This run uses the ASAP7 PDK with modified .lib files. The gates' delay, capacitance and power values were changed, so the results differ from those of the original ASAP7. The other PDK files (.lef, .gds, wire RC) are unchanged.

[src/rtl/blinky_multi.sv]
// rtl/blinky_multi.sv - multi-mode LED blinker for the ULX3S top level
//
// Purpose:
//   Drives an LED bank in one of four button-selectable display modes
//   (button follow, binary count, bouncing scan, PWM breathe), paced by a
//   configurable tick prescaler. Also holds the ESP32 boot strap high.
//
// Parameters:
//   LEDS        width of led, 2..32
//   DIV         tick period in clocks, >= 2
//   DEB_CYCLES  stable clocks needed to accept a button change, >= 1
//               (only meaningful when BLINKY_DEBOUNCE_EN is defined)
//
// Compile-time option:
//   BLINKY_DEBOUNCE_EN  adds a per-button debounce counter behind the
//                       synchronizer; without it the synchronizer output
//                       is used directly and button bounce is visible.
//
// Ports:
//   clk_25mhz   in   1     sole clock
//   rst_n       in   1     asynchronous assert, active-low reset
//   btn         in   7     raw buttons, active-high
//                          btn[1] mode advance, btn[2] pause,
//                          btn[i] mirrored on led[i] in FOLLOW mode
//   led         out  LEDS  registered LED drive
//   mode        out  2     current display mode (debug)
//   wifi_gpio0  out  1     constant 1, also during reset

module blinky_multi #(
  parameter int LEDS       = 8,
  parameter int DIV        = 12_500_000,
  parameter int DEB_CYCLES = 250_000
) (
  input  logic            clk_25mhz,
  input  logic            rst_n,
  input  logic [6:0]      btn,
  output logic [LEDS-1:0] led,
  output logic [1:0]      mode,
  output logic            wifi_gpio0
);

  typedef enum logic [1:0] {
    M_FOLLOW  = 2'd0,
    M_COUNT   = 2'd1,
    M_SCAN    = 2'd2,
    M_BREATHE = 2'd3
  } mode_t;

  localparam int            PW        = $clog2(DIV);
  localparam logic [PW-1:0] PCNT_LAST = PW'(DIV - 1);
  // Highest led index that mirrors a button in FOLLOW mode.
  localparam int            NF        = (LEDS - 1 < 6) ? LEDS - 1 : 6;

  // The ESP32 must see GPIO0 high at all times or it enters its bootloader.
  assign wifi_gpio0 = 1'b1;

  // --------------------------------------------------------------------
  // Button conditioning
  // --------------------------------------------------------------------
  logic [6:0] sync1;
  logic [6:0] sync2;
  logic [6:0] acc;

  always_ff @(posedge clk_25mhz or negedge rst_n) begin
    if (!rst_n) begin
      sync1 <= '0;
      sync2 <= '0;
    end else begin
      sync1 <= btn;
      sync2 <= sync1;
    end
  end

`ifdef BLINKY_DEBOUNCE_EN
  localparam int            DW       = $clog2(DEB_CYCLES + 1);
  localparam logic [DW-1:0] DEB_LAST = DW'(DEB_CYCLES - 1);

  logic [DW-1:0] deb_cnt [7];

  // A bit is accepted once the synchronized value has disagreed with the
  // accepted value for DEB_CYCLES clocks in a row; any agreeing clock
  // restarts the count, so short glitches never reach acc.
  always_ff @(posedge clk_25mhz or negedge rst_n) begin
    if (!rst_n) begin
      acc <= '0;
      for (int i = 0; i < 7; i++) begin
        deb_cnt[i] <= '0;
      end
    end else begin
      for (int i = 0; i < 7; i++) begin
        if (sync2[i] == acc[i]) begin
          deb_cnt[i] <= '0;
        end else if (deb_cnt[i] == DEB_LAST) begin
          acc[i]     <= sync2[i];
          deb_cnt[i] <= '0;
        end else begin
          deb_cnt[i] <= deb_cnt[i] + DW'(1);
        end
      end
    end
  end
`else
  assign acc = sync2;
`endif

  // acc[0] and, for narrow banks, the upper buttons are not displayed.
  logic unused_acc;
  assign unused_acc = ^acc;

  // --------------------------------------------------------------------
  // Press detect and pause
  // --------------------------------------------------------------------
  logic acc1_q;
  logic press;
  logic pause;

  always_ff @(posedge clk_25mhz or negedge rst_n) begin
    if (!rst_n) begin
      acc1_q <= 1'b0;
    end else begin
      acc1_q <= acc[1];
    end
  end

  assign press = acc[1] & ~acc1_q;
  assign pause = acc[2];

  // --------------------------------------------------------------------
  // Mode register
  // --------------------------------------------------------------------
  mode_t mode_q;
  mode_t mode_d;

  always_ff @(posedge clk_25mhz or negedge rst_n) begin
    if (!rst_n) begin
      mode_q <= M_FOLLOW;
    end else begin
      mode_q <= mode_d;
    end
  end

  always_comb begin
    mode_d = mode_q;
    if (press) begin
      mode_d = mode_t'(mode_q + 2'd1);
    end
  end

  assign mode = mode_q;

  // --------------------------------------------------------------------
  // Tick prescaler
  // --------------------------------------------------------------------
  logic [PW-1:0] pcnt;
  logic          tick;

  // Pause gates the tick as well as the counter so a paused prescaler
  // parked on its last value cannot keep firing.
  assign tick = ~pause && (pcnt == PCNT_LAST);

  always_ff @(posedge clk_25mhz or negedge rst_n) begin
    if (!rst_n) begin
      pcnt <= '0;
    end else if (press) begin
      // Restart the tick phase so every mode begins with a full period.
      pcnt <= '0;
    end else if (!pause) begin
      pcnt <= tick ? '0 : pcnt + PW'(1);
    end
  end

  // --------------------------------------------------------------------
  // Per-mode state
  // --------------------------------------------------------------------
  logic            blink;
  logic [LEDS-1:0] cnt;
  logic [LEDS-1:0] pos;
  logic            pos_up;
  logic [3:0]      duty;
  logic            duty_up;
  logic [3:0]      pwm;

  // A press takes priority over a coincident tick: the new mode starts
  // from its initial state and that tick is dropped.
  always_ff @(posedge clk_25mhz or negedge rst_n) begin
    if (!rst_n) begin
      blink   <= 1'b0;
      cnt     <= '0;
      pos     <= LEDS'(1);
      pos_up  <= 1'b1;
      duty    <= 4'd0;
      duty_up <= 1'b1;
    end else if (press) begin
      blink   <= 1'b0;
      cnt     <= '0;
      pos     <= LEDS'(1);
      pos_up  <= 1'b1;
      duty    <= 4'd0;
      duty_up <= 1'b1;
    end else if (tick) begin
      case (mode_q)
        M_FOLLOW: begin
          blink <= ~blink;
        end
        M_COUNT: begin
          cnt <= cnt + LEDS'(1);
        end
        M_SCAN: begin
          // Reverse at the end bits so neither end is lit twice in a row.
          if (pos_up) begin
            if (pos[LEDS-1]) begin
              pos_up <= 1'b0;
              pos    <= {1'b0, pos[LEDS-1:1]};
            end else begin
              pos <= {pos[LEDS-2:0], 1'b0};
            end
          end else begin
            if (pos[0]) begin
              pos_up <= 1'b1;
              pos    <= {pos[LEDS-2:0], 1'b0};
            end else begin
              pos <= {1'b0, pos[LEDS-1:1]};
            end
          end
        end
        M_BREATHE: begin
          // Triangle 0..15..0 without repeating the peaks: 30 ticks.
          if (duty_up) begin
            if (duty == 4'd15) begin
              duty_up <= 1'b0;
              duty    <= 4'd14;
            end else begin
              duty <= duty + 4'd1;
            end
          end else begin
            if (duty == 4'd0) begin
              duty_up <= 1'b1;
              duty    <= 4'd1;
            end else begin
              duty <= duty - 4'd1;
            end
          end
        end
        default: begin
        end
      endcase
    end
  end

  // 16-clock PWM frame shared by all LEDs in BREATHE mode.
  always_ff @(posedge clk_25mhz or negedge rst_n) begin
    if (!rst_n) begin
      pwm <= 4'd0;
    end else begin
      pwm <= pwm + 4'd1;
    end
  end

  // --------------------------------------------------------------------
  // LED decode and output register
  // --------------------------------------------------------------------
  logic [LEDS-1:0] led_d;

  always_comb begin
    led_d = '0;
    case (mode_q)
      M_FOLLOW: begin
        led_d[0] = blink;
        for (int i = 1; i <= NF; i++) begin
          led_d[i] = acc[i];
        end
      end
      M_COUNT: begin
        led_d = cnt;
      end
      M_SCAN: begin
        led_d = pos;
      end
      M_BREATHE: begin
        // duty 0 never lights; duty 15 lights 15 of 16 clocks.
        led_d = {LEDS{pwm < duty}};
      end
      default: begin
        led_d = '0;
      end
    endcase
  end

  always_ff @(posedge clk_25mhz or negedge rst_n) begin
    if (!rst_n) begin
      led <= '0;
    end else begin
      led <= led_d;
    end
  end

endmodule

[config.mk]
export PLATFORM = asap7
export DESIGN_NAME = blinky_multi
export DESIGN_NICKNAME = d
export VERILOG_FILES = /design/src/rtl/blinky_multi.sv
export SDC_FILE = /design/constraint.sdc
export NUM_CORES = 1
export LEC_CHECK = 0
export ABC_AREA = 1
export BUFFER_PORTS_ARGS = -buffer_cell BUFx3_ASAP7_75t_R
export CAP_MARGIN = 30
export CORE_UTILIZATION = 65
export CORNER = TC
export DETAILED_ROUTE_END_ITERATION = 8
export GPL_TIMING_DRIVEN = 0
export PLACE_DENSITY = 0.89
export SETUP_SLACK_MARGIN = 30.0
export SKIP_LAST_GASP = 1
export SLEW_MARGIN = 20
export SYNTH_ARGS = -nofsm -noshare
export SYNTH_HDL_FRONTEND = slang
export SYNTH_SLANG_ARGS = --single-unit
export TC_NLDM_LIB_FILES = /design/modified/asap7sc7p5t_AO_RVT_TT_nldm_211120.lib /design/modified/asap7sc7p5t_INVBUF_RVT_TT_nldm_220122.lib /design/modified/asap7sc7p5t_OA_RVT_TT_nldm_211120.lib /design/modified/asap7sc7p5t_SIMPLE_RVT_TT_nldm_211120.lib /design/modified/asap7sc7p5t_SEQ_RVT_TT_nldm_220123.lib
[constraint.sdc]
# times in ps, capacitances in fF
create_clock -name clk_25mhz -period 1055 [get_ports clk_25mhz]
set_input_delay 211 -clock clk_25mhz [delete_from_list [all_inputs] [get_ports clk_25mhz]]
set_output_delay 211 -clock clk_25mhz [all_outputs]
set_load 2 [all_outputs]
[asap7_excerpts/config.mk]
# Some lines of asap7/config.mk
# The design's config.mk overrides what is set with ?=.
export DONT_USE_CELLS          = *x1p*_ASAP7* *xp*_ASAP7*
export DONT_USE_CELLS          += SDF* ICG*
export MIN_ROUTING_LAYER       ?= M2
export MIN_CLK_ROUTING_LAYER   ?= M4
export MAX_ROUTING_LAYER       ?= M7
[asap7_excerpts/tech.lef]
# Some lines of asap7/lef/asap7_tech_1x_201209.lef
LAYER M2
  TYPE ROUTING ;
  DIRECTION HORIZONTAL ;
  WIDTH 0.018 ;
  PITCH 0.045 0.036 ;
END M2
LAYER M3
  TYPE ROUTING ;
  DIRECTION VERTICAL ;
  PITCH 0.036 ;
  WIDTH 0.018 ;
END M3
LAYER M4
  TYPE ROUTING ;
  DIRECTION HORIZONTAL ;
  PITCH 0.048 ;
  WIDTH 0.024 ;
END M4
LAYER M5
  TYPE ROUTING ;
  DIRECTION VERTICAL ;
  PITCH 0.048 ;
  WIDTH 0.024 ;
END M5
LAYER M6
  TYPE ROUTING ;
  DIRECTION HORIZONTAL ;
  PITCH 0.064 ;
  WIDTH 0.032 ;
END M6
LAYER M7
  TYPE ROUTING ;
  DIRECTION VERTICAL ;
  PITCH 0.064 ;
  WIDTH 0.032 ;
  TYPE ROUTING ;
  DIRECTION VERTICAL ;
END M7
# Some lines of asap7/lef/asap7sc7p5t_28_R_1x_220121a.lef
SITE asap7sc7p5t
  CLASS CORE ;
  SIZE 0.054 BY 0.270 ;
END asap7sc7p5t
[asap7_excerpts/setRC.tcl]
# Some lines of asap7/setRC.tcl
# Resistance in kohm and capacitance in fF, per um of wire. Final timing uses extracted values instead.
set_layer_rc -layer M2 -resistance 4.62311E-02 -capacitance 1.84542E-01
set_layer_rc -layer M3 -resistance 3.63251E-02 -capacitance 1.53955E-01
set_layer_rc -layer M4 -resistance 2.03083E-02 -capacitance 1.89434E-01
set_layer_rc -layer M5 -resistance 1.93005E-02 -capacitance 1.71593E-01
set_layer_rc -layer M6 -resistance 1.18619E-02 -capacitance 1.76146E-01
set_layer_rc -layer M7 -resistance 1.25311E-02 -capacitance 1.47030E-01
set_wire_rc -signal -resistance 3.23151E-02 -capacitance 1.73323E-01
set_wire_rc -clock -resistance 5.13971E-02 -capacitance 1.44549E-01
[asap7_excerpts/modified/cells.lib]
/* modified .lib: these are not the original PDK's values */
/* An excerpt, not the whole library; the values are the modified ones that the flow read. It holds,
   for a selection of cell families, the type with the most instances after synthesis (run 1). It
   also covers part of the worst setup path after synthesis (run 1). Delay tables are given for some
   arcs of that path, cut to the rows and columns near its slews and loads. The other tables are
   samples, cut to their first index points. Units and nominal conditions, the same in each file,
   are given once. Other cells, attributes and tables are omitted. */
/* /design/modified/asap7sc7p5t_AO_RVT_TT_nldm_211120.lib (modified) */
library (asap7sc7p5t_AO_RVT_TT_nldm_211120) {
  delay_model : table_lookup;
  capacitive_load_unit (1,ff);
  leakage_power_unit : "1pW";
  time_unit : "1ps";
  voltage_unit : "1V";
  nom_voltage : 0.7;
  lu_table_template (delay_template_7x7_x1) {
    variable_1 : input_net_transition;
    variable_2 : total_output_net_capacitance;
  }
  cell (AO21x1_ASAP7_75t_R) {
    area : 0.08748;
    leakage_power () {
      value : 78.8665;
    }
    pin (Y) {
      direction : output;
      function : "(A1 * A2) + (B)";
      timing () {
        related_pin : "A1";
        timing_sense : positive_unate;
        timing_type : combinational;
        cell_rise (delay_template_7x7_x1) {
          index_1 ("5, 10");
          index_2 ("0.72, 1.44, 2.88");
          values ( \
            "23.5599, 28.1841, 36.5868", \
            "25.1254, 29.7473, 38.1423" \
          );
        }
      }
    }
    pin (A1) {
      direction : input;
      capacitance : 0.550465;
      rise_capacitance : 0.550465;
      fall_capacitance : 0.542004;
    }
    pin (A2) {
      direction : input;
      capacitance : 0.56432;
      rise_capacitance : 0.56432;
      fall_capacitance : 0.563914;
    }
    pin (B) {
      direction : input;
      capacitance : 0.56503;
      rise_capacitance : 0.558865;
      fall_capacitance : 0.56503;
    }
  }
}
/* /design/modified/asap7sc7p5t_INVBUF_RVT_TT_nldm_220122.lib (modified) */
library (asap7sc7p5t_INVBUF_RVT_TT_nldm_211120) {
  lu_table_template (delay_template_7x7_x1) {
    variable_1 : input_net_transition;
    variable_2 : total_output_net_capacitance;
  }
  cell (BUFx2_ASAP7_75t_R) {
    area : 0.0729;
    leakage_power () {
      value : 69.5773;
    }
    pin (Y) {
      direction : output;
      function : "A";
      timing () {
        related_pin : "A";
        timing_sense : positive_unate;
        timing_type : combinational;
        cell_rise (delay_template_7x7_x1) {
          index_1 ("40, 80, 160");
          index_2 ("2.88, 5.76, 11.52, 23.04");
          values ( \
            "55.872, 66.8212, 87.6184, 128.691", \
            "69.2784, 80.307, 101.216, 142.386", \
            "87.2456, 98.4548, 119.413, 160.627" \
          );
        }
        cell_fall (delay_template_7x7_x1) {
          index_1 ("20, 40");
          index_2 ("2.88, 5.76");
          values ( \
            "48.2744, 57.6279", \
            "60.1589, 69.6703" \
          );
        }
      }
    }
    pin (A) {
      direction : input;
      capacitance : 0.512908;
      rise_capacitance : 0.512908;
      fall_capacitance : 0.512861;
    }
  }
  cell (INVx1_ASAP7_75t_R) {
    area : 0.04374;
    leakage_power () {
      value : 54.7399;
    }
    pin (Y) {
      direction : output;
      function : "!A";
    }
    pin (A) {
      direction : input;
      capacitance : 0.495942;
      rise_capacitance : 0.495942;
      fall_capacitance : 0.495718;
    }
  }
  cell (INVx2_ASAP7_75t_R) {
    area : 0.05832;
    pin (Y) {
      direction : output;
      function : "!A";
      timing () {
        related_pin : "A";
        timing_sense : negative_unate;
        timing_type : combinational;
        cell_rise (delay_template_7x7_x1) {
          index_1 ("10, 20, 40, 80");
          index_2 ("2.88, 5.76, 11.52");
          values ( \
            "17.1167, 25.9194, 43.4089", \
            "22.6734, 31.7942, 49.1327", \
            "30.7278, 42.5511, 60.5883", \
            "41.6812, 58.2935, 82.4196" \
          );
        }
      }
    }
    pin (A) {
      direction : input;
      capacitance : 0.954248;
      rise_capacitance : 0.954248;
      fall_capacitance : 0.953288;
    }
  }
}
/* /design/modified/asap7sc7p5t_OA_RVT_TT_nldm_211120.lib (modified) */
library (asap7sc7p5t_OA_RVT_TT_nldm_211120) {
  lu_table_template (delay_template_7x7_x1) {
    variable_1 : input_net_transition;
    variable_2 : total_output_net_capacitance;
  }
  power_lut_template (power_template_7x7_x1) {
    variable_1 : input_transition_time;
    variable_2 : total_output_net_capacitance;
  }
  cell (OAI21x1_ASAP7_75t_R) {
    area : 0.11664;
    leakage_power () {
      value : 72.8442;
    }
    pin (Y) {
      direction : output;
      function : "(!A1 * !A2) + (!B)";
      timing () {
        related_pin : "A1";
        timing_sense : negative_unate;
        timing_type : combinational;
        cell_rise (delay_template_7x7_x1) {
          index_1 ("5, 10, 20");
          index_2 ("0.72, 1.44, 2.88");
          values ( \
            "13.2244, 16.8722, 24.1116", \
            "15.1662, 18.8506, 26.1357", \
            "19.1939, 23.0694, 30.3799" \
          );
        }
      }
      internal_power () {
        related_pin : "B";
        when : "(!A1 * A2)";
        rise_power (power_template_7x7_x1) {
          index_1 ("5, 10");
          index_2 ("0.72, 1.44");
          values ( \
            "0.190409, 0.192454", \
            "0.184863, 0.188567" \
          );
        }
      }
    }
    pin (A1) {
      direction : input;
      capacitance : 0.978912;
      rise_capacitance : 0.978912;
      fall_capacitance : 0.965404;
    }
    pin (A2) {
      direction : input;
      capacitance : 0.838197;
      rise_capacitance : 0.838197;
      fall_capacitance : 0.838131;
    }
    pin (B) {
      direction : input;
      capacitance : 1.10061;
      rise_capacitance : 1.09872;
      fall_capacitance : 1.10061;
    }
  }
}
/* /design/modified/asap7sc7p5t_SIMPLE_RVT_TT_nldm_211120.lib (modified) */
library (asap7sc7p5t_SIMPLE_RVT_TT_nldm_211120) {
  lu_table_template (delay_template_7x7_x1) {
    variable_1 : input_net_transition;
    variable_2 : total_output_net_capacitance;
  }
  power_lut_template (power_template_7x7_x1) {
    variable_1 : input_transition_time;
    variable_2 : total_output_net_capacitance;
  }
  cell (AND3x1_ASAP7_75t_R) {
    area : 0.08748;
    leakage_power () {
      value : 59.4484;
    }
    pin (Y) {
      direction : output;
      function : "(A * B * C)";
      timing () {
        related_pin : "A";
        timing_sense : positive_unate;
        timing_type : combinational;
        cell_rise (delay_template_7x7_x1) {
          index_1 ("5, 10");
          index_2 ("0.72, 1.44, 2.88");
          values ( \
            "34.388, 40.3264, 50.4821", \
            "36.4224, 42.4351, 52.4741" \
          );
        }
      }
    }
    pin (A) {
      direction : input;
      capacitance : 0.513087;
      rise_capacitance : 0.512519;
      fall_capacitance : 0.513087;
    }
    pin (B) {
      direction : input;
      capacitance : 0.481123;
      rise_capacitance : 0.481123;
      fall_capacitance : 0.470758;
    }
    pin (C) {
      direction : input;
      capacitance : 0.480492;
      rise_capacitance : 0.480492;
      fall_capacitance : 0.469171;
    }
  }
  cell (NAND2x1_ASAP7_75t_R) {
    area : 0.08748;
    leakage_power () {
      value : 62.9525;
    }
    pin (Y) {
      direction : output;
      function : "(!A) + (!B)";
      timing () {
        related_pin : "A";
        timing_sense : negative_unate;
        timing_type : combinational;
        cell_rise (delay_template_7x7_x1) {
          index_1 ("5, 10");
          index_2 ("0.72, 1.44, 2.88");
          values ( \
            "17.4335, 22.4134, 32.1263", \
            "20.3154, 25.4587, 35.1392" \
          );
        }
      }
    }
    pin (A) {
      direction : input;
      capacitance : 0.802048;
      rise_capacitance : 0.802048;
      fall_capacitance : 0.772717;
    }
    pin (B) {
      direction : input;
      capacitance : 0.802168;
      rise_capacitance : 0.800963;
      fall_capacitance : 0.802168;
    }
  }
  cell (NOR2x1_ASAP7_75t_R) {
    area : 0.08748;
    leakage_power () {
      value : 82.0628;
    }
    pin (Y) {
      direction : output;
      function : "(!A * !B)";
      timing () {
        related_pin : "A";
        timing_sense : negative_unate;
        timing_type : combinational;
        cell_rise (delay_template_7x7_x1) {
          index_1 ("5, 10, 20");
          index_2 ("0.72, 1.44");
          values ( \
            "10.9205, 14.2217", \
            "12.6897, 16.017", \
            "15.4987, 19.2011" \
          );
        }
      }
      internal_power () {
        related_pin : "B";
        rise_power (power_template_7x7_x1) {
          index_1 ("5, 10");
          index_2 ("0.72, 1.44");
          values ( \
            "0.120883, 0.123252", \
            "0.117051, 0.120696" \
          );
        }
      }
    }
    pin (A) {
      direction : input;
      capacitance : 0.821115;
      rise_capacitance : 0.790269;
      fall_capacitance : 0.821115;
    }
    pin (B) {
      direction : input;
      capacitance : 0.834088;
      rise_capacitance : 0.834088;
      fall_capacitance : 0.832062;
    }
  }
  cell (OR3x1_ASAP7_75t_R) {
    area : 0.08748;
    leakage_power () {
      value : 98.7865;
    }
    pin (Y) {
      direction : output;
      function : "(A) + (B) + (C)";
      timing () {
        related_pin : "A";
        timing_sense : positive_unate;
        timing_type : combinational;
        cell_rise (delay_template_7x7_x1) {
          index_1 ("5, 10, 20");
          index_2 ("0.72, 1.44, 2.88");
          values ( \
            "13.7038, 16.8559, 22.8461", \
            "15.4298, 18.5759, 24.5756", \
            "18.3911, 21.5448, 27.5511" \
          );
        }
      }
    }
    pin (A) {
      direction : input;
      capacitance : 0.485037;
      rise_capacitance : 0.485037;
      fall_capacitance : 0.483318;
    }
    pin (B) {
      direction : input;
      capacitance : 0.453511;
      rise_capacitance : 0.444229;
      fall_capacitance : 0.453511;
    }
    pin (C) {
      direction : input;
      capacitance : 0.453745;
      rise_capacitance : 0.443598;
      fall_capacitance : 0.453745;
    }
  }
  cell (TIEHIx1_ASAP7_75t_R) {
    area : 0.04374;
    leakage_power () {
      value : 0.499795;
    }
    pin (H) {
      direction : output;
      function : "1";
    }
  }
  cell (XOR2x2_ASAP7_75t_R) {
    area : 0.16038;
    leakage_power () {
      value : 155.542;
    }
    pin (Y) {
      direction : output;
      function : "(A * !B) + (!A * B)";
      timing () {
        related_pin : "A";
        timing_sense : positive_unate;
        timing_type : combinational;
        when : "!B";
        cell_rise (delay_template_7x7_x1) {
          index_1 ("5, 10, 20");
          index_2 ("1.44, 2.88, 5.76");
          values ( \
            "37.8516, 44.2711, 55.273", \
            "39.8338, 46.2489, 57.2506", \
            "43.5092, 49.8944, 60.8577" \
          );
        }
      }
    }
    pin (A) {
      direction : input;
      capacitance : 0.672211;
      rise_capacitance : 0.612577;
      fall_capacitance : 0.672211;
    }
    pin (B) {
      direction : input;
      capacitance : 0.709583;
      rise_capacitance : 0.709583;
      fall_capacitance : 0.703966;
    }
  }
}
/* /design/modified/asap7sc7p5t_SEQ_RVT_TT_nldm_220123.lib (modified) */
library (asap7sc7p5t_SEQ_RVT_TT_nldm_220123) {
  lu_table_template (delay_template_7x7) {
    variable_1 : input_net_transition;
    variable_2 : total_output_net_capacitance;
  }
  power_lut_template (passive_power_template_7x1) {
    variable_1 : input_transition_time;
  }
  cell (DFFASRHQNx1_ASAP7_75t_R) {
    area : 0.37908;
    leakage_power () {
      value : 144.278;
    }
    pin (QN) {
      direction : output;
      function : "IQN";
      timing () {
        related_pin : "CLK";
        timing_sense : non_unate;
        timing_type : rising_edge;
        cell_fall (delay_template_7x7) {
          index_1 ("5, 10");
          index_2 ("0.72, 1.44");
          values ( \
            "78.9976, 87.7808", \
            "81.582, 90.3854" \
          );
        }
      }
    }
    pin (CLK) {
      direction : input;
      capacitance : 0.333287;
      rise_capacitance : 0.333287;
      fall_capacitance : 0.331989;
      internal_power () {
        when : "(!D * !RESETN * !SETN * !QN)";
        rise_power (passive_power_template_7x1) {
          index_1 ("5, 10");
          values ( \
            "0.19492, 0.192799" \
          );
        }
      }
    }
    pin (D) {
      direction : input;
      capacitance : 0.404409;
      rise_capacitance : 0.404409;
      fall_capacitance : 0.402304;
    }
    pin (RESETN) {
      direction : input;
      capacitance : 0.532649;
      rise_capacitance : 0.532649;
      fall_capacitance : 0.530873;
    }
    pin (SETN) {
      direction : input;
      capacitance : 0.777204;
      rise_capacitance : 0.775613;
      fall_capacitance : 0.777204;
    }
    ff (IQN,IQNN) {
      clear : "!SETN";
      clocked_on : "CLK";
      next_state : "!D";
      preset : "!RESETN";
    }
  }
}
# results with the modified .lib
The excerpt's cells in the synthesized netlist (run 1)
- instances and area (cell type ; count ; area of all instances (um2)):
    NOR2x1 ; 80 ; 6.998
    DFFASRHQNx1 ; 74 ; 28.052
    INVx1 ; 72 ; 3.149
    OAI21x1 ; 52 ; 6.065
    NAND2x1 ; 29 ; 2.537
    AO21x1 ; 24 ; 2.100
    OR3x1 ; 22 ; 1.925
    BUFx2 ; 11 ; 0.802
    AND3x1 ; 10 ; 0.875
    XOR2x2 ; 8 ; 1.283
    INVx2 ; 6 ; 0.350
    TIEHIx1 ; 1 ; 0.044
    types not in the excerpt (20) ; 107 ; 13.822
    all cells ; 496 ; 68.001

Slew, load and delay along the worst setup path after synthesis (run 1)
No wires, ideal clock.
- kind: register to output
- clock arrival at the launching flip-flop: 0.0 ps
- arc by arc (cell type ; timing arc ; edges ; slew at the input (ps) ; fanout ; load capacitance (fF) ; cell delay (ps) ; output arrival (ps)):
    DFFASRHQNx1 ; CLK to QN ; rise to fall ; 0.0 ; 1 ; 0.51 ; 73.9 ; 73.9
    BUFx2 ; A to Y ; fall to fall ; 29.2 ; 7 ; 4.63 ; 59.5 ; 133.4
    INVx2 ; A to Y ; fall to rise ; 36.7 ; 6 ; 4.08 ; 34.1 ; 167.5
    BUFx2 ; A to Y ; rise to rise ; 40.3 ; 10 ; 6.81 ; 70.7 ; 238.2
- arrival: 238.2 ps
- required time: 844.0 ps
- slack: 605.8 ps

# results with the modified .lib
==> results of run 1 <==
[power by group through the flow]
stage	registers, W	clock network (W)	logic [W]
finish	0.0000514	0.0000339	0.0000615
global route	0.0000519	0.0000370	0.0000650
CTS	0.0000515	0.0000341	0.0000610
detailed placement	0.0000531	0	0.0000606
global placement	0.0000529	0	0.0000597
floorplan	0.0000524	0	0.0000473
[layer usage]
layer  track usage [%]  vias up  wire [µm]
M2                22.9     2551        411
M4                2.03       35        108
M5                2.99        0         30
M3                22.6      257        641
M7                   0        -          0
M1                   -     1724          -
M6                   0        0          0
[worst reg2reg max path: stages, from the launching register on]
cell         delay, ps
DFFASRHQNx1        131
INVx4               49
NOR3x1              39
NAND2x2             37
NOR2x2              19
AOI21x1             65
BUFx6f              78
OAI21x1             22
OAI21x1             14
[layout make-up]
class,count,area share [%]
Multi-Input combinational cell,326,45.7
Tie cell,75,4.27
Clock buffer,11,1.16
Timing Repair Buffer,19,2.79
Buffer,13,1.35
Clock inverter,5,0.456
Inverter,82,4.98
Sequential cell,74,36.5
Tap cell,74,2.81
[sequential cells by signal (all words and copies together) (netlist names)]
register	count
acc1_q	1
sync1	6
acc	6
pos_up	1
blink	1
duty_up	1
mode	2
pcnt	24
cnt	8
pos	8
led	8
pwm	4
duty	4
[logic make-up after synthesis]
| group | Yosys count |
|---|---|
| other | 1 |
| buffers and inverters | 95 |
| DFF | 74 |
| AOI/OAI and AO/OA | 120 |
| and+or+nand+nor | 198 |
| xor gates and xnor gates | 8 |
[worst paths after layout]
check,cells after the start,to,startpoint
min reg2reg,1,acc[4],sync1[4]
max,4,mode[1],mode[1]
max in group asynchronous,2,duty_up,rst_n
min in group asynchronous,1,pos[4],rst_n
min,1,acc[4],sync1[4]
max reg2reg,8,cnt[7],acc[2]
[metrics by stage]
step                std cells  util [%]  hold slack (ps)  setup WS, ps  power [W]
floorplan                 570         -             71.6           606  0.0000997
global placement          661      73.8             71.7           538   0.000113
detailed placement        661      73.8             72.6           536   0.000114
CTS                       677      75.1             62.4           386   0.000147
global route              679      75.7             63.2           362   0.000154
finish                    679      75.7             61.0           388   0.000147
[layout by cell type, fill, tap and decap left out, types with 3 or more instances in the layout]
cell type	count
NOR2x1	80
TIEHIx1	75
DFFASRHQNx1	74
INVx1	73
OAI21x1	52
NAND2x1	29
AO21x1	24
NOR3x1	24
OR3x1	22
BUFx2	20
AOI21x1	20
BUFx3	17
OA21x2	16
AND3x1	10
XOR2x2	8
NAND2x2	8
OR2x2	7
INVx2	6
AND2x2	5
INVx3	5
NOR2x2	4
OR4x1	4
OA211x2	3
INVx4	3
==> metrics.md, run 1 <==
| Metric | Value |
|---|---|
| Synth warn | `1` |
| Crit path DAT | `456 ps` |
| Area share of and/or/nand/nor cells after synthesis | `a little under a third` |
| Ant diodes | `0` |
| Worst path slowest cell | `DFFASRHQNx1` |
| DRC viols | `0` |
| Worst-path cell chain | `BUFx2 -> INVx2 -> BUFx2 -> BUFx3` |
| Post-DP Area | `74.9 µm²` |
| Area share of the leading cell type in the synthesized netlist | `41.3%` |
| Slew HR | `61.0%` |
| Core area | `101 µm²` |
| Status | `completed` |
| VDD IR-drop max | `around 1000 µV` |
| CP peak stage delay | `98 ps` |
| Cell family with most CP delay | `buffers and inverters` |
| Gr usage total | `10.4%` |
| Top cells by count, synth | `NOR2x1 (80), DFFASRHQNx1 (74), INVx1 (72)` |
| Max Clk Rate | `1500 MHz` |
| Starting Density | `67.1%` |
| Post-CTS sizing | `0` |
| Grt ovf | `0` |
| Worst Path Required | `844 ps` |
| Clock power share | `between 20 and 25%` |
| # setup viols final | `0` |
| Iteration count of the initial detailed-routing pass | `4` |
| Switching pwr | `0.0000683 W` |
| Internal power | `0.0000785 W` |
| H-tree levels | `3` |
| XOR/XNOR share of the synthesized area | `1.89%` |
| Register share of total power | `35.0%` |
| CTS root buf | `BUFx2` |
| Fraction of the mapped netlist area in adder cells | `0%` |
| Fin crit period | `~670 ps` |
| Antenna Nets Post-Route | `0` |
| Final instance area | `between 70 and 80 µm²` |
| Ports | `20` |
| Count of buffer and inverter cells on the critical path | `4` |
| Ys async rst share | `100%` |
| Hold_buf cts | `0` |
| Area of the multi-input gates | `35.1 µm²` |
| Nets | `between 600 and 700` |
| Area grow syn2layout | `12.9%` |
| Final WL | `~1200 µm` |
| CTS Buf Count | `9` |
| Final Hold Viols | `0` |
| Clock latency at the later pin of the worst-skew pair | `122 ps` |
| Crit start category | `flop` |
| Fin. max-slew vios | `0` |
| Synth area leaders | `DFFASRHQNx1 (41%), NOR2x1 (10%), OAI21x1 (8.9%)` |
| Vias in the first global route | `4363` |
| Flops & latches, synth | `74` |
| Combinational Power Share | `41.9%` |
| Cell Pwr Density | `1910 nW/µm²` |
| Gate Count Post-Synth | `between 400 and 500` |
| Vias | `4567` |
| Crit path max fanout | `10` |
| Final Skew | `about 11 ps` |
| Maximum clock insertion buffer count | `2` |
| FP Rows | `37` |
| Synth Cell Area | `68.0 µm²` |
| First-pass GRT wire length | `2000 µm` |
| Pleak | `36.0 nW` |
| Area fraction in compound gates after synthesis | `19.6%` |
| Hold Path Class | `reg -> reg` |
| Die height | `12.2 µm` |
| Period utilisation layout | `between 60% and 70%` |
| RePlAce Congestion | `0.542` |
| Cell mode on critical path | `BUFx2` |
| Yosys cell types | `32` |
| Die X | `12.2 µm` |
| R2R setup slack | `572 ps` |
| Sw Share | `46.5%` |
| Hpwl dp | `892 µm` |
| Most numerous cell in the Yosys netlist | `NOR2x1` |
| Clk slew on worst S/H paths | `57 ps` |
| FILL cells | `510` |
| Critical Path End Type | `primary output` |
| RSZ-0062 raised after global routing | `false` |
| Initial DRC Count | `107` |
| IO Port Bufs | `17` |
| Syn Area/Cell | `0.137 µm²` |
| Die area | `approximately 150 µm²` |
| Sequential fraction of the synthesis area | `41.3%` |
| Top_reg_cell synth | `DFFASRHQNx1` |
| Share of layout cells above drive strength 1 | `18.5%` |
| Setup tns final | `0 ps` |
| Largest family of logic cells by synthesized area | `simple AND/OR/NAND/NOR gates` |
| Max cap viols | `0` |
| Slew @ Worst Pin | `125 ps` |
| WS Path Type | `reg -> out` |
| Setup Buffers After CTS | `0` |
| Largest net degree at the start of global routing | `75` |
| Cell accounting for the most synthesized area | `DFFASRHQNx1` |
| CTS tree | `done` |
| Vias per cell | `6.73` |
| Wire per inst | `roughly 1.8 µm` |
| Clock sinks | `between 70 and 80` |
| Register area | `28.1 µm²` |
Note: power is estimated with default switching activity, not from simulation.
==> run 2: changes to the inputs <==
--- a/config.mk
+++ b/config.mk
@@ -5,14 +5,14 @@
 export SDC_FILE = /design/constraint.sdc
 export NUM_CORES = 1
 export LEC_CHECK = 0
-export ABC_AREA = 1
+export ABC_AREA = 0
 export BUFFER_PORTS_ARGS = -buffer_cell BUFx3_ASAP7_75t_R
 export CAP_MARGIN = 30
-export CORE_UTILIZATION = 65
+export CORE_UTILIZATION = 61
 export CORNER = TC
 export DETAILED_ROUTE_END_ITERATION = 8
 export GPL_TIMING_DRIVEN = 0
-export PLACE_DENSITY = 0.89
+export PLACE_DENSITY = 0.85
 export SETUP_SLACK_MARGIN = 30.0
 export SKIP_LAST_GASP = 1
 export SLEW_MARGIN = 20
==> constraint.sdc (replaced) <==
# times in ps, capacitances in fF
create_clock -name clk_25mhz -period 670 [get_ports clk_25mhz]
set_input_delay 134 -clock clk_25mhz [delete_from_list [all_inputs] [get_ports clk_25mhz]]
set_output_delay 134 -clock clk_25mhz [all_outputs]
set_load 2 [all_outputs]
# results with the modified .lib
==> run 2 against run 1 <==
  * Die area down 9.2%
  * Clock skew up 0.51 ps
  * Core utilization decreased by 3.0 points
  * Critical path depth fell by 1
  * Sequential cell count unchanged
  * Cell area decreased by 14%
  * Register-to-register slack worse by 430 ps
  * Hold slack worse by 30 ps
  * Highest routed layer unchanged
==> metrics.md, run 2 <==
| Metric | Value |
|---|---|
| Ys async rst share | `100% (unchanged)` |
| Final Skew | `11.3 ps (+0.513 ps)` |
| Total power | `0.000194 W (+32%)` |
| Setup tns final | `0 ps (unchanged)` |
| Area fraction in compound gates after synthesis | `16.3% (-3.3 points)` |
| Cell Pwr Density | `2950 nW/µm² (+54%)` |
| Hold_buf cts | `5 (+5)` |
| Area grow syn2layout | `16.1%` |
| R2R Path End | `cnt[0]` |
| Most numerous cell in the Yosys netlist | `DFFASRHQNx1` |
| Synth area leaders | `DFFASRHQNx1 (49%), AO21x1 (4.2%), AND2x2 (4.0%)` |
| M2 WL | `349 µm (-15%)` |
| CP peak stage delay | `142 ps (+43 ps)` |
| Worst Reg-to-Reg Cells | `7 (-1)` |
| Hpwl dp | `689 µm (-23%)` |
| Count of buffer and inverter cells on the critical path | `3 (-1)` |
| Ant diodes | `0 (unchanged)` |
| CTS root buf | `BUFx2` |
| Register share of total power | `39.7% (+4.7 points)` |
| Internal power | `0.000111 W (+41%)` |
| Gr usage total | `8.99% (-1.4 points)` |
| DRC viols | `0 (unchanged)` |
| Fraction of the mapped netlist area in adder cells | `0.231% (+0.23 points)` |
| Combinational Power Share | `31.4% (-10 points)` |
| Crit path max fanout | `10 (unchanged)` |
| Clock latency at the later pin of the worst-skew pair | `123 ps (about the same)` |
| CTS tree | `done` |
| Top cells by count, synth | `DFFASRHQNx1 (74), INVx1 (38), AO21x1 (27)` |
| Cell family with most CP delay | `buffers and inverters` |
| R2R setup slack | `144 ps (-428 ps)` |
| Area share of and/or/nand/nor cells after synthesis | `21.5% (-8.6 points)` |
| Die height | `11.7 µm (-4.7%)` |
| Reg with most FFs | `pcnt` |
| Critical Path Source | `mode[1]` |
| Status | `completed` |
| Clock sinks | `74 (unchanged)` |
| Nets | `497 (-18%)` |
| Wire per inst | `1.73 µm (-1.7%)` |
| Final Hold Viols | `0 (unchanged)` |
| Starting Density | `62.6% (-4.4 points)` |
| Largest net degree at the start of global routing | `75 (unchanged)` |
| Synth Cell Area | `56.9 µm² (-16%)` |
| Share of layout cells above drive strength 1 | `30.6% (+12 points)` |
| Fin crit period | `a little under 600 ps` |
| Ports | `20 (unchanged)` |
| Fin. max-slew vios | `0 (unchanged)` |
| Maximum clock insertion buffer count | `2 (unchanged)` |
| Final WL | `972 µm (-18%)` |
| Hold Path Class | `in -> reg` |
| CTS Buf Count | `9 (unchanged)` |
| M3 WL | `513 µm (-20%)` |
| Synth warn | `1 (unchanged)` |
| Grt ovf | `0 (unchanged)` |
| FILL cells | `459 (-10%)` |
| Vias per cell | `6.90 (+2.5%)` |
| Syn Area/Cell | `0.151 µm² (+10%)` |
| RSZ-0062 raised after global routing | `false` |
| Antenna Nets Post-Route | `0 (unchanged)` |
| Initial DRC Count | `109 (+1.9%)` |
| FF-to-FF Start | `acc[2]` |
| Flops & latches, synth | `74 (unchanged)` |
| Routed M4 length | `88 µm (-19%)` |
| Iteration count of the initial detailed-routing pass | `4 (unchanged)` |
| Worst path slowest cell | `DFFASRHQNx1` |
| Setup Buffers After CTS | `0 (unchanged)` |
| Die X | `11.7 µm (-4.7%)` |
| FP Rows | `35 (-5.4%)` |
| Switching pwr | `0.0000833 W (+22%)` |
| Most common cell after layout, fill and taps aside | `TIEHIx1` |
| Die area | `136 µm² (-9.2%)` |
| XOR/XNOR share of the synthesized area | `6.21% (+4.3 points)` |
| Gate Count Post-Synth | `377 (-24%)` |
| Top_reg_cell synth | `DFFASRHQNx1` |
| Critical Path End Type | `primary output` |
| Slew @ Worst Pin | `127 ps (+1.90 ps)` |
| Max Clk Rate | `between 1500 and 2000 MHz` |
| Grt M4 use | `2.42% (+0.39 points)` |
| Core area | `90.8 µm² (-10%)` |
| Area share of the leading cell type in the synthesized netlist | `49.3% (+8.1 points)` |
| Area of the multi-input gates | `25.1 µm² (-28%)` |
| Critical Path Stages | `3 (-1)` |
| H-tree levels | `3 (unchanged)` |
| Sw Share | `42.9% (-3.7 points)` |
| Crit path DAT | `459 ps (+3 ps)` |
| GRT Max-Usage Layer | `M2` |
| First-pass GRT wire length | `1580 µm (-21%)` |
| IO Port Bufs | `17 (unchanged)` |
| VDD IR-drop max | `1220 µV (+19%)` |
| Critical Path End | `mode[1]` |
| Clk slew on worst S/H paths | `63 ps (+6 ps)` |
| Cell accounting for the most synthesized area | `DFFASRHQNx1` |
| Largest family of logic cells by synthesized area | `simple AND/OR/NAND/NOR gates` |
| WS Path Type | `reg -> out` |
| Yosys cell types | `33 (+3.1%)` |
| Max reg flops | `24 (unchanged)` |
| # setup viols final | `0 (unchanged)` |
| Register area | `28.1 µm² (unchanged)` |
| Crit start category | `flop` |
| Most frequent cells in the layout | `TIEHIx1 (75), DFFASRHQNx1 (74), INVx1 (38)` |
| Sequential fraction of the synthesis area | `49.3% (+8.1 points)` |
| Max cap viols | `0 (unchanged)` |
| Vias | `3882 (-15%)` |
| M3 GRT Util | `19.1% (-3.5 points)` |
| Pleak | `30.7 nW (-15%)` |
| Post-CTS sizing | `0 (unchanged)` |
| Period utilisation layout | `88.5%` |
| Vias in the first global route | `3561 (-18%)` |
| RePlAce Congestion | `0.572 (+5.6%)` |
| Clock power share | `28.9% (+5.8 points)` |
| Slew HR | `60.5% (-0.60 points)` |
| Worst-path cell chain | `INVx2 -> BUFx2 -> BUFx3` |
| GRT M2 Usage | `20.0% (-2.9 points)` |
| Worst Path Required | `536 ps (-308 ps)` |
==> run 2: power groups by stage <==
stage / registers (W) / clock network, W / logic, W
5_1_grt: 0.0000778 / 0.0000606 / 0.0000649
3_5_place_dp: 0.0000796 / 0 / 0.0000600
2_1_floorplan: 0.0000784 / 0 / 0.0000447
6_report: 0.0000772 / 0.0000561 / 0.0000611
3_3_place_gp: 0.0000794 / 0 / 0.0000591
4_1_cts: 0.0000772 / 0.0000566 / 0.0000603
==> run 2: cell type report <==
type / count / area share (%)
plain buffers: 21 / 2.65
clock inverters: 6 / 0.839
clock buffers: 10 / 1.17
flip-flops and latches: 74 / 42.5
inverters: 42 / 2.89
repair buffers: 26 / 3.84
tie cells: 75 / 4.97
multi-input cells: 239 / 38.0
well taps: 70 / 3.09
==> run 2: stage by stage <==
stage	worst slack (ps)	instance area, µm²	utilization (%)	hold WS (ps)	cells
floorplan	198	60.1	-	71.6	451
global placement	173	63.6	70.0	71.7	538
detailed placement	170	63.6	70.1	74.1	538
CTS	75.2	65.3	71.9	0.925	559
global route	55.9	66.0	72.7	17.6	563
finish	76.7	66.0	72.7	30.6	563
==> run 2: per-layer routing <==
layer	vias to the layer above	share of wire (%)
M1	1434	-
M5	0	2.1
M6	0	0
M3	252	53
M2	2169	36
M4	27	9.1
M7	-	0
==> run 2: how the worst min path moves through the flow <==
stage / from / endpoint / cells after the start
after CTS: btn[1] / sync1[1] / 1
final: btn[4] / sync1[4] / 2
after global routing: btn[4] / sync1[4] / 2
after detailed placement: sync1[5] / acc[5] / 1
after global placement: sync1[4] / acc[4] / 1
after floorplan: sync1[1] / acc[1] / 1
==> run 2: cells by family after synthesis <==
family                     count (synthesis)
adders and majority gates                  1
other                                      1
xor gates and xnor gates                  22
buffers and inverters                     63
DFF                                       74
and+or+nand+nor                          132
AOI/OAI and AO/OA                         84
==> run 3: changes to the inputs <==
--- a/config.mk
+++ b/config.mk
@@ -10,12 +10,13 @@
 export CAP_MARGIN = 30
 export CORE_UTILIZATION = 61
 export CORNER = TC
+export CTS_BUF_LIST = BUFx4_ASAP7_75t_R BUFx8_ASAP7_75t_R BUFx16f_ASAP7_75t_R
 export DETAILED_ROUTE_END_ITERATION = 8
 export GPL_TIMING_DRIVEN = 0
 export PLACE_DENSITY = 0.85
 export SETUP_SLACK_MARGIN = 30.0
 export SKIP_LAST_GASP = 1
-export SLEW_MARGIN = 20
+export SLEW_MARGIN = 40
 export SYNTH_ARGS = -nofsm -noshare
 export SYNTH_HDL_FRONTEND = slang
 export SYNTH_SLANG_ARGS = --single-unit
# results with the modified .lib
==> run 3 against run 2 <==
  * Clock skew fell by 4.1 ps
  * Wire length decreased by 0.41%
  * Total power increased by 2.7%
  * Die area unchanged
  * Via count down 0.64%
  * Global-route usage hardly changed
  * Critical endpoint unchanged
  * Largest cell class unchanged
==> metrics.md, run 3 (same netlist as run 2, synthesis figures left out) <==
| Metric | Value |
|---|---|
| VDD IR-drop max | `1220 µV (-0.49%)` |
| CTS root buf | `BUFx4` |
| RSZ-0062 raised after global routing | `false` |
| Wire per inst | `1.73 µm (+0.48%)` |
| Crit path DAT | `448 ps (-12 ps)` |
| Status | `completed` |
| Core area | `90.8 µm² (unchanged)` |
| Clock latency at the later pin of the worst-skew pair | `119 ps (-4 ps)` |
| Cell Pwr Density | `3030 nW/µm² (+2.8%)` |
| Area grow syn2layout | `15.9%` |
| Clock sinks | `74 (unchanged)` |
| Max reg flops | `24 (unchanged)` |
| Worst Path Required | `536 ps (about the same)` |
| Final Skew | `7.17 ps (-4.11 ps)` |
| Nets | `492 (-1.0%)` |
| H-tree levels | `3 (unchanged)` |
| Max Clk Rate | `1720 MHz (+2.0%)` |
| Maximum clock insertion buffer count | `2 (unchanged)` |
| Routed M4 length | `98 µm (+11%)` |
| Final core utilization | `72.6% (-0.080 points)` |
| Gr usage total | `8.97% (-0.017 points)` |
| Largest net degree at the start of global routing | `75 (unchanged)` |
| Pleak | `30.8 nW (+0.28%)` |
| Vias in the first global route | `3513 (-1.3%)` |
| CTS Buf Count | `9 (unchanged)` |
| Fin crit period | `582 ps (-11.7 ps)` |
| Hpwl dp | `691 µm (+0.38%)` |
| Die X | `11.7 µm (unchanged)` |
| # setup viols final | `0 (unchanged)` |
| Die area | `136 µm² (unchanged)` |
| Slew @ Worst Pin | `127 ps (+0.431 ps)` |
| Crit path max fanout | `10 (unchanged)` |
| Ant diodes | `0 (unchanged)` |
| Grt ovf | `0 (unchanged)` |
| FF-to-FF Start | `acc[2]` |
| CTS tree | `done` |
| Fin. max-slew vios | `0 (unchanged)` |
| Crit start category | `flop` |
| Vias per cell | `6.91 (+0.25%)` |
| Max cap viols | `0 (unchanged)` |
| WS Path Type | `reg -> out` |
| Reg with most FFs | `pcnt` |
| DRC viols | `0 (unchanged)` |
| Hold_buf cts | `0 (-5)` |
| Clk slew on worst S/H paths | `38 ps (-25 ps)` |
| Share of layout cells above drive strength 1 | `29.9% (-0.71 points)` |
| M2 WL | `338 µm (-3.2%)` |
| Most common cell after layout, fill and taps aside | `TIEHIx1` |
| Starting Density | `62.6% (unchanged)` |
| Cell count after placement | `538 (unchanged)` |
| Ports | `20 (unchanged)` |
| Post-Layout Cell Count | `558 (-0.89%)` |
| Critical Path End Type | `primary output` |
| Vias | `3857 (-0.64%)` |
| Initial DRC Count | `90 (-17%)` |
| Hold Path Class | `in -> async` |
| Iteration count of the initial detailed-routing pass | `4 (unchanged)` |
| Period utilisation layout | `86.8% (-1.7 points)` |
| FP Rows | `35 (unchanged)` |
| Worst Reg-to-Reg Cells | `7 (unchanged)` |
| Worst Hold Margin | `7.71 ps (-22.9 ps)` |
| Setup tns final | `0 ps (unchanged)` |
| Most frequent cells in the layout | `TIEHIx1 (75), DFFASRHQNx1 (74), INVx1 (38)` |
| First-pass GRT wire length | `1590 µm (+0.25%)` |
| Final Hold Viols | `0 (unchanged)` |
| Slew HR | `60.3% (-0.13 points)` |
| Post-CTS sizing | `0 (unchanged)` |
| Final WL | `968 µm (-0.41%)` |
| IO Port Bufs | `17 (unchanged)` |
| M3 WL | `507 µm (-1.2%)` |
| Setup Buffers After CTS | `0 (unchanged)` |
| Total power | `0.000200 W (+2.7%)` |
| RePlAce Congestion | `0.572 (unchanged)` |
| Critical Path Source | `mode[1]` |
| Antenna Nets Post-Route | `0 (unchanged)` |
| Die height | `11.7 µm (unchanged)` |
## run 3: changes by cell type in the layout (fill, tap and decap cells not counted)
cell / change
BUFx10: -1
BUFx2: -14
BUFx12: +1
BUFx4: +9
## run 3: layout make-up
class                           instances  area (µm²)
Sequential cell                        74        28.1
Multi-Input combinational cell        239        25.1
Fill cell                             453        24.9
Tie cell                               75        3.28
Timing Repair Buffer                   21        2.22
Tap cell                               70        2.04
Inverter                               42        1.91
Buffer                                 21        1.75
Clock buffer                           10        1.02
Clock inverter                          6       0.554
## run 3: report_power, final
part / switching (W) / internal (W)
clock network: 0.0000404 / 0.0000212
registers: 0.00000632 / 0.0000708
logic: 0.0000361 / 0.0000247
total: 0.0000828 / 0.000117
## run 3: metal layers
metal	GRT usage, %	vias to the layer above	part of all wire (%)
M7	0	-	0
M6	0	0	0
M5	2.66	0	2.5
M4	1.89	29	10
M3	18.8	262	52
M2	20.5	2142	35
M1	-	1424	-
## run 3: path summary, 6_finish.rpt
check	endpoint	slack, ps
min in group clk_25mhz	sync1[5]	9
max in group asynchronous	pos[0]	464
setup reg to reg	cnt[0]	153
setup / recovery	mode[1]	88
hold / removal	acc[2]	8
hold reg to reg	led[6]	70
## run 3: metrics by stage
step | instance area, µm² | setup slack (ps)
2_1_floorplan | 60.1 | 198
5_1_grt | 65.9 | 70.3
3_3_place_gp | 63.6 | 173
4_1_cts | 65.2 | 86.6
6_report | 65.9 | 88.4
3_5_place_dp | 63.7 | 168
## run 3: critical path: stages (launching register included)
cell         delay [ps]
DFFASRHQNx1         134
INVx2                55
BUFx2                81
BUFx3                57
